===== src/rtl/ctrl_encode_def.sv =====
// ============================================================================
// ctrl_encode_def : shared ALU opcode encoding and multicycle FSM states
// Rev 1.0
// ============================================================================
`timescale 1ns/1ps
`default_nettype none

package ctrl_encode_def;

  localparam int OP_W = 5;

  localparam logic [OP_W-1:0] ALU_NOP   = 5'd0;
  localparam logic [OP_W-1:0] ALU_ADD   = 5'd1;
  localparam logic [OP_W-1:0] ALU_SUB   = 5'd2;
  localparam logic [OP_W-1:0] ALU_AND   = 5'd3;
  localparam logic [OP_W-1:0] ALU_OR    = 5'd4;
  localparam logic [OP_W-1:0] ALU_SLT   = 5'd5;
  localparam logic [OP_W-1:0] ALU_SLTU  = 5'd6;
  localparam logic [OP_W-1:0] ALU_SLL   = 5'd7;
  localparam logic [OP_W-1:0] ALU_SRL   = 5'd8;
  localparam logic [OP_W-1:0] ALU_SRA   = 5'd9;
  localparam logic [OP_W-1:0] ALU_NOR   = 5'd10;
  localparam logic [OP_W-1:0] ALU_XOR   = 5'd11;
  localparam logic [OP_W-1:0] ALU_IMM   = 5'd12;
  localparam logic [OP_W-1:0] ALU_MULT  = 5'd13;
  localparam logic [OP_W-1:0] ALU_MULTU = 5'd14;
  localparam logic [OP_W-1:0] ALU_DIV   = 5'd15;
  localparam logic [OP_W-1:0] ALU_DIVU  = 5'd16;
  localparam logic [OP_W-1:0] ALU_MFHI  = 5'd17;
  localparam logic [OP_W-1:0] ALU_MFLO  = 5'd18;

  typedef enum logic [0:0] {
    S_IDLE = 1'b0,
    S_RUN  = 1'b1
  } state_e;

  function automatic logic is_muldiv_op(input logic [OP_W-1:0] op);
    return (op == ALU_MULT) || (op == ALU_MULTU) || (op == ALU_DIV) || (op == ALU_DIVU);
  endfunction

endpackage

`default_nettype wire


===== src/rtl/alu_muldiv_iter.sv =====
// ============================================================================
// alu_muldiv_iter : iterative radix-2 multiply / restoring divide with HI/LO
// Rev 1.0
// ============================================================================
`timescale 1ns/1ps
`default_nettype none

module alu_muldiv_iter
  import ctrl_encode_def::*;
#(
  parameter int WIDTH = 32
) (
  input  logic             clk,
  input  logic             rstn,
  input  logic             load_i,
  input  logic             run_i,
  input  logic             kill_i,
  input  logic [OP_W-1:0]  opcode_i,
  input  logic [WIDTH-1:0] a_i,
  input  logic [WIDTH-1:0] b_i,
  output logic             last_o,
  output logic [WIDTH-1:0] res_lo_o,
  output logic [WIDTH-1:0] hi_o,
  output logic [WIDTH-1:0] lo_o
);

  localparam int ITER  = WIDTH;
  localparam int CNT_W = $clog2(ITER);

  logic [CNT_W-1:0] cnt_q, cnt_d;
  logic [WIDTH-1:0] acc_q, acc_d, sh_q, sh_d, opb_q, opb_d, dvd_q, dvd_d;
  logic [WIDTH-1:0] hi_q, hi_d, lo_q, lo_d;
  logic             div_q, div_d, neg_q, neg_d, rneg_q, rneg_d, dz_q, dz_d;

  logic             op_signed, op_div, a_neg, b_neg;
  logic [WIDTH-1:0] a_mag, b_mag;
  logic [WIDTH:0]   add_sum, rem_sh;
  logic [WIDTH-1:0] mul_acc, mul_sh, div_acc, div_sh;
  logic             ge;
  logic [2*WIDTH-1:0] prod, prod_fix;
  logic [WIDTH-1:0] res_hi, res_lo;

  assign op_signed = (opcode_i == ALU_MULT) || (opcode_i == ALU_DIV);
  assign op_div    = (opcode_i == ALU_DIV) || (opcode_i == ALU_DIVU);
  assign a_neg     = op_signed & a_i[WIDTH-1];
  assign b_neg     = op_signed & b_i[WIDTH-1];
  assign a_mag     = a_neg ? -a_i : a_i;
  assign b_mag     = b_neg ? -b_i : b_i;

  // One shift-add step: acc holds the running high half, sh the multiplier/low half.
  assign add_sum = {1'b0, acc_q} + (sh_q[0] ? {1'b0, opb_q} : {(WIDTH+1){1'b0}});
  assign mul_acc = add_sum[WIDTH:1];
  assign mul_sh  = {add_sum[0], sh_q[WIDTH-1:1]};

  // One restoring step: acc is the partial remainder, sh shifts dividend out and quotient in.
  assign rem_sh  = {acc_q, sh_q[WIDTH-1]};
  assign ge      = (rem_sh >= {1'b0, opb_q});
  assign div_acc = ge ? (rem_sh[WIDTH-1:0] - opb_q) : rem_sh[WIDTH-1:0];
  assign div_sh  = {sh_q[WIDTH-2:0], ge};

  assign prod     = {mul_acc, mul_sh};
  assign prod_fix = neg_q ? -prod : prod;

  always_comb begin
    res_hi = prod_fix[2*WIDTH-1:WIDTH];
    res_lo = prod_fix[WIDTH-1:0];
    if (div_q) begin
      if (dz_q) begin
        res_lo = '1;
        res_hi = dvd_q;
      end else begin
        res_lo = neg_q  ? -div_sh  : div_sh;
        res_hi = rneg_q ? -div_acc : div_acc;
      end
    end
  end

  assign last_o = run_i && (cnt_q == CNT_W'(ITER - 1));

  always_comb begin
    cnt_d  = cnt_q;
    acc_d  = acc_q;
    sh_d   = sh_q;
    opb_d  = opb_q;
    dvd_d  = dvd_q;
    div_d  = div_q;
    neg_d  = neg_q;
    rneg_d = rneg_q;
    dz_d   = dz_q;
    hi_d   = hi_q;
    lo_d   = lo_q;
    if (load_i) begin
      cnt_d  = '0;
      acc_d  = '0;
      sh_d   = a_mag;
      opb_d  = b_mag;
      dvd_d  = a_i;
      div_d  = op_div;
      neg_d  = a_neg ^ b_neg;
      rneg_d = a_neg;
      dz_d   = op_div && (b_i == '0);
    end else if (run_i && !kill_i) begin
      cnt_d = cnt_q + CNT_W'(1);
      acc_d = div_q ? div_acc : mul_acc;
      sh_d  = div_q ? div_sh  : mul_sh;
      if (last_o) begin
        hi_d = res_hi;
        lo_d = res_lo;
      end
    end
  end

  always_ff @(posedge clk or negedge rstn) begin
    if (!rstn) begin
      cnt_q  <= '0;
      acc_q  <= '0;
      sh_q   <= '0;
      opb_q  <= '0;
      dvd_q  <= '0;
      div_q  <= 1'b0;
      neg_q  <= 1'b0;
      rneg_q <= 1'b0;
      dz_q   <= 1'b0;
      hi_q   <= '0;
      lo_q   <= '0;
    end else begin
      cnt_q  <= cnt_d;
      acc_q  <= acc_d;
      sh_q   <= sh_d;
      opb_q  <= opb_d;
      dvd_q  <= dvd_d;
      div_q  <= div_d;
      neg_q  <= neg_d;
      rneg_q <= rneg_d;
      dz_q   <= dz_d;
      hi_q   <= hi_d;
      lo_q   <= lo_d;
    end
  end

  assign res_lo_o = res_lo;
  assign hi_o     = hi_q;
  assign lo_o     = lo_q;

endmodule

`default_nettype wire


===== src/rtl/alu_multicycle.sv =====
// ============================================================================
// alu_multicycle : registered single-cycle ALU plus iterative mul/div (HI/LO)
// Rev 1.0
// ============================================================================
`timescale 1ns/1ps
`default_nettype none

module alu_multicycle
  import ctrl_encode_def::*;
#(
  parameter int WIDTH     = 32,
  parameter bit MULDIV_EN = 1'b1
) (
  input  logic             clk,
  input  logic             rstn,
  input  logic             start,
  input  logic             kill,
  input  logic [OP_W-1:0]  opcode,
  input  logic [WIDTH-1:0] A,
  input  logic [WIDTH-1:0] B,
  output logic [WIDTH-1:0] C,
  output logic             Zero,
  output logic             busy,
  output logic             done,
  output logic [WIDTH-1:0] hi,
  output logic [WIDTH-1:0] lo
);

  localparam int SHAMT_W = $clog2(WIDTH);

  state_e           state_q, state_d;
  logic [WIDTH-1:0] c_q, c_d;
  logic             zero_q, zero_d, done_q, done_d;
  logic             md_load, md_start, md_last;
  logic [WIDTH-1:0] md_res_lo, hi_w, lo_w, alu_res;
  logic [SHAMT_W-1:0] shamt;

  assign shamt    = A[SHAMT_W-1:0];
  assign md_start = MULDIV_EN && is_muldiv_op(opcode);

  always_comb begin
    alu_res = A;
    case (opcode)
      ALU_ADD:  alu_res = A + B;
      ALU_SUB:  alu_res = A - B;
      ALU_AND:  alu_res = A & B;
      ALU_OR:   alu_res = A | B;
      ALU_NOR:  alu_res = ~(A | B);
      ALU_XOR:  alu_res = A ^ B;
      ALU_SLT:  alu_res = {{(WIDTH-1){1'b0}}, ($signed(A) < $signed(B))};
      ALU_SLTU: alu_res = {{(WIDTH-1){1'b0}}, (A < B)};
      ALU_IMM:  alu_res = B;
      ALU_SLL:  alu_res = B << shamt;
      ALU_SRL:  alu_res = B >> shamt;
      ALU_SRA:  alu_res = $signed(B) >>> shamt;
      ALU_MFHI: alu_res = MULDIV_EN ? hi_w : A;
      ALU_MFLO: alu_res = MULDIV_EN ? lo_w : A;
      default:  alu_res = A;
    endcase
  end

  generate
    if (MULDIV_EN) begin : g_muldiv
      alu_muldiv_iter #(.WIDTH(WIDTH)) u_iter (
        .clk      (clk),
        .rstn     (rstn),
        .load_i   (md_load),
        .run_i    (state_q == S_RUN),
        .kill_i   (kill),
        .opcode_i (opcode),
        .a_i      (A),
        .b_i      (B),
        .last_o   (md_last),
        .res_lo_o (md_res_lo),
        .hi_o     (hi_w),
        .lo_o     (lo_w)
      );
    end else begin : g_no_muldiv
      assign md_last   = 1'b0;
      assign md_res_lo = '0;
      assign hi_w      = '0;
      assign lo_w      = '0;
    end
  endgenerate

  // kill outranks completion so an aborted op never signals done.
  always_comb begin
    state_d = state_q;
    c_d     = c_q;
    zero_d  = zero_q;
    done_d  = 1'b0;
    md_load = 1'b0;
    case (state_q)
      S_IDLE: begin
        if (start) begin
          if (md_start) begin
            md_load = 1'b1;
            state_d = S_RUN;
          end else begin
            c_d    = alu_res;
            zero_d = (alu_res == '0);
            done_d = 1'b1;
          end
        end
      end
      S_RUN: begin
        if (kill) begin
          state_d = S_IDLE;
        end else if (md_last) begin
          state_d = S_IDLE;
          c_d     = md_res_lo;
          zero_d  = (md_res_lo == '0);
          done_d  = 1'b1;
        end
      end
      default: state_d = S_IDLE;
    endcase
  end

  always_ff @(posedge clk or negedge rstn) begin
    if (!rstn) begin
      state_q <= S_IDLE;
      c_q     <= '0;
      zero_q  <= 1'b0;
      done_q  <= 1'b0;
    end else begin
      state_q <= state_d;
      c_q     <= c_d;
      zero_q  <= zero_d;
      done_q  <= done_d;
    end
  end

  assign C    = c_q;
  assign Zero = zero_q;
  assign done = done_q;
  assign busy = (state_q == S_RUN);
  assign hi   = hi_w;
  assign lo   = lo_w;

endmodule

`default_nettype wire


===== config.mk =====
export PLATFORM = asap7
export DESIGN_NAME = alu_multicycle
export DESIGN_NICKNAME = d
export VERILOG_FILES = /design/src/rtl/ctrl_encode_def.sv /design/src/rtl/alu_muldiv_iter.sv /design/src/rtl/alu_multicycle.sv
export SDC_FILE = /design/constraint.sdc
export NUM_CORES = 2
export LEC_CHECK = 0
export BUFFER_PORTS_ARGS = -buffer_cell BUFx2_ASAP7_75t_R
export CORE_MARGIN = 2
export CORE_UTILIZATION = 45
export CORNER = WC
export DETAILED_ROUTE_END_ITERATION = 12
export HOLD_SLACK_MARGIN = 3.0
export SYNTH_ARGS = -nofsm -noshare
export SYNTH_HDL_FRONTEND = slang
export SYNTH_SLANG_ARGS = --single-unit

===== constraint.sdc =====
# times in ps, capacitances in fF
create_clock -name clk -period 1860 [get_ports clk]
set_input_delay 186 -clock clk [delete_from_list [all_inputs] [get_ports clk]]
set_output_delay 186 -clock clk [all_outputs]
set_load 5 [all_outputs]

==> metrics.md <==
| Metric | Value |
|---|---|
| CP Max Fanout | `16` |
| Core Area | `1110 um2` |
| Later-pin clock latency in the skew report | `132 ps` |
| Pwr/cell area | `2060 nW/um2` |
| Sum Neg Setup Slack | `0 ps` |
| Dpl hpwl | `14800 um` |
| Mapped Area | `506 um2` |
| Worst EP required | `about 2000 ps` |
| HP Class | `in -> async` |
| Die area | `1410 um2` |
| Setup CP Type | `reg -> reg` |
| WP data arrival | `1330 ps` |
| Root Buffer | `BUFx8` |
| Largest net degree at the start of global routing | `84` |
| Global-route wire length before repair | `26100 um` |
| Clk_skew | `13.8 ps` |
| Final WS setup | `644 ps` |
| Via Count | `46000` |
| N_diodes | `0` |
| Outcome | `completed` |
| Max-Cap Viols | `0` |
| Initial DRC Count | `about 1300` |
| Post-synth cell types | `42` |
| Placed Area | `roughly 510 um2` |
| Routability Congestion | `0.707` |
| Cts hold-fix bufs | `0` |
| Vias in the first global route | `36800` |
| CTS buffer count | `18` |
| Actual slew at the worst max-slew pin | `272 ps` |
| Row count | `123` |
| CP Capture Type | `flop` |
| H-tree depth | `1` |
| Leakage | `5590 nW` |
| Grt total ovfl | `0` |
| Num Clock Sinks | `236` |
| Pre-CTS setup slack | `626 ps` |
| Routed vias/inst | `between 9 and 10` |
| Seq cells post-synth | `236` |
| Final Hold Viols | `0` |
| Clock period minus worst slack | `approximately 1200 ps` |
| Chip height | `37.5 um` |
| Chip width | `37.5 um` |
| Drt wl/cell | `4.05 um` |
| Critical path's largest stage delay | `140 ps` |
| Placed instance count | `4706` |
| CP Launch Type | `flop` |
| Net total in the final layout | `4498` |
| Area Overhead vs Synth | `3.15%` |
| Syn_area_per_cell | `0.117 um2` |
| Slew margin rel. | `0.150` |
| Total GRT Usage | `0.155` |
| DRT Pass-1 Iters | `5` |
| Final wirelength | `about 19000 um` |
| Worst path slowest cell | `DFFASRHQNx1` |
| Synth Warn # | `1` |
| Finished Cell Area | `between 500 and 600 um2` |
| Fraction of layout cells with a size suffix above 1 | `0.389` |
| Final slew viol count | `0` |
| Fmax | `approximately 820 MHz` |
| Mapped Cells | `~4300` |
| Clk pin slew, worst setup/hold paths | `25 ps` |
| IO buf count | `171` |
| R2R depth | `16` |
| Final period utilization | `0.654` |
| Cell breakdown of the critical path | `INVx1 > OA211x2 > OR2x2 > AO221x1 > AO221x1 > AOI21x1 > BUFx2 > NAND2x1 > BUFx2 > AO21x1 > AND5x1 > AND5x1 > AO31x2 > XNOR2x2 > AO222x2 > OA21x2` |
| Initial core utilization | `0.455` |
| Maximum clock insertion buffer count | `3` |
| TritonCTS clock tree | `built` |
| Non-filler cells, final | `around 4700` |
| Final setup viols | `0` |
| DR DRC count | `0` |
| Worst vdd ir | `between 0.8 and 0.9 mV` |
| RSZ-0062 raised after global routing | `false` |
| Post-CTS sizing | `0` |
| Setup Buffers After CTS | `0` |
| Antenna Nets Post-Route | `0` |
| Seq/Total Area, Yosys | `0.177` |
| Boundary pin count | `172` |
==> path summary, 6_finish.rpt <==
path | from | to | slack [ps]
max in group asynchronous | rstn | g_muldiv.u_iter.acc_q[2]$_DFFE_PN0P_ | 1413
min in group clk | C[2]$_DFFE_PN0P_ | C[2]$_DFFE_PN0P_ | 83
max reg2reg | g_muldiv.u_iter.acc_q[8]$_DFFE_PN0P_ | g_muldiv.u_iter.hi_o[29]$_DFFE_PN0P_ | 644
min | rstn | g_muldiv.u_iter.cnt_q[1]$_DFFE_PN0P_ | 67
min reg2reg | C[2]$_DFFE_PN0P_ | C[2]$_DFFE_PN0P_ | 83
max | g_muldiv.u_iter.acc_q[8]$_DFFE_PN0P_ | g_muldiv.u_iter.hi_o[29]$_DFFE_PN0P_ | 644
==> where the power goes <==
| group | total (mW) | switching [mW] | internal (mW) |
|---|---|---|---|
| Combinational | 0.770 | 0.391 | 0.375 |
| Sequential | 0.194 | 0.0548 | 0.138 |
| Clock | 0.111 | 0.0518 | 0.0588 |
| Total | 1.07 | 0.498 | 0.572 |
==> synthesized netlist by cell type <==
cell	n	area (um2)
AO221x1	51	7.44
AND3x1	154	13.5
INVx1	315	13.8
AO22x1	64	8.40
OA222x2	20	3.50
AO32x1	69	8.05
OR3x1	170	14.9
AOI22x1	20	2.92
OA221x2	3	0.700
OR5x1	20	2.33
AO31x2	18	4.20
DFFASRHQNx1	236	89.5
TIEHIx1	1	0.0437
AO222x2	13	2.27
NOR2x1	187	16.4
BUFx3	7	0.612
OA33x2	4	0.583
OA22x2	23	3.35
OA211x2	268	31.3
XOR2x2	63	10.1
AND4x1	85	8.68
XNOR2x1	2	0.350
NAND3x1	25	4.01
AO211x2	19	4.43
OR4x1	39	3.98
OAI21x1	75	8.75
OA31x2	12	2.62
OA21x2	233	23.8
AO21x1	479	41.9
FAx1	7	1.43
XNOR2x2	274	43.9
NOR3x1	19	3.05
OAI22x1	22	3.21
AOI21x1	95	11.1
BUFx2	393	28.6
AND5x1	27	3.15
AOI221x1	17	3.47
OR2x2	123	10.8
MAJx2	77	10.1
AND2x2	301	26.3
AOI211x1	24	4.20
NAND2x1	275	24.1
==> state kept, by name, summed over array words and instances (netlist names) <==
signal,count
g_muldiv.u_iter.sh_q,32
g_muldiv.u_iter.lo_o,32
done,1
busy,1
g_muldiv.u_iter.acc_q,32
g_muldiv.u_iter.opb_q,32
g_muldiv.u_iter.rneg_q,1
g_muldiv.u_iter.div_q,1
g_muldiv.u_iter.dvd_q,32
Zero,1
g_muldiv.u_iter.dz_q,1
g_muldiv.u_iter.hi_o,32
g_muldiv.u_iter.neg_q,1
g_muldiv.u_iter.cnt_q,5
C,32
==> through the flow <==
stage | hold WS, ps | utilization | total power, mW
2_1_floorplan | 79.0 | - | 0.849
3_3_place_gp | 83.1 | 0.463 | 0.953
3_5_place_dp | 84.7 | 0.463 | 0.954
4_1_cts | 73.3 | 0.470 | 1.06
5_1_grt | 63.6 | 0.470 | 1.11
6_report | 67.4 | 0.470 | 1.07
==> metal layers <==
layer	vias to the layer above	routed length [um]	GRT usage
M6	0	52	0.00321
M5	31	668	0.0294
M7	-	0	0
M3	4375	8610	0.293
M1	15400	-	-
M2	25700	6500	0.358
M4	454	3360	0.0770
==> cells by family (layout without fill, tap and decap cells) <==
logic type | after synthesis | after routing | share of synthesized area
flip-flops | 236 | 236 | 0.177
AND/OR/NAND/NOR | 1425 | 1425 | 0.259
XOR/XNOR | 339 | 339 | 0.108
buffers and inverters | 715 | 581 | 0.0851
adder cells (fa/ha/maj) | 84 | 84 | 0.0228
AO/OA/AOI/OAI | 1529 | 1529 | 0.348
other | 1 | 236 | 0.0000865
==> worst max-delay path, delay by kind of cell (launching register included) <==
kind            cells  cell delay [ps]
compound gates      8              448
xor+xnor            1               56
buf+inv             3              261
flops               1              140
simple gates        4              283
==> cell type report <==
type,instances,area [um2]
Fill cell,6231,589
Multi-Input combinational cell,3377,373
Sequential cell,236,89.5
Timing Repair Buffer,234,17.9
Inverter,315,13.9
Tie cell,236,10.3
Tap cell,308,8.98
Clock buffer,23,6.34
Clock inverter,9,1.59
==> placed cells by master (no fill, tap or decap), drive strengths merged, types with 51 or more instances in the layout <==
master	n
AND2	301
AND3	154
AND4	85
AO21	479
AO22	64
AO221	51
AO32	69
AOI21	95
BUF	257
DFFASRHQN	236
INV	321
MAJ	77
NAND2	275
NOR2	187
OA21	233
OA211	268
OAI21	75
OR2	123
OR3	170
TIEHI	236
XNOR2	276
XOR2	63
Power figures use the tool's default switching activity.
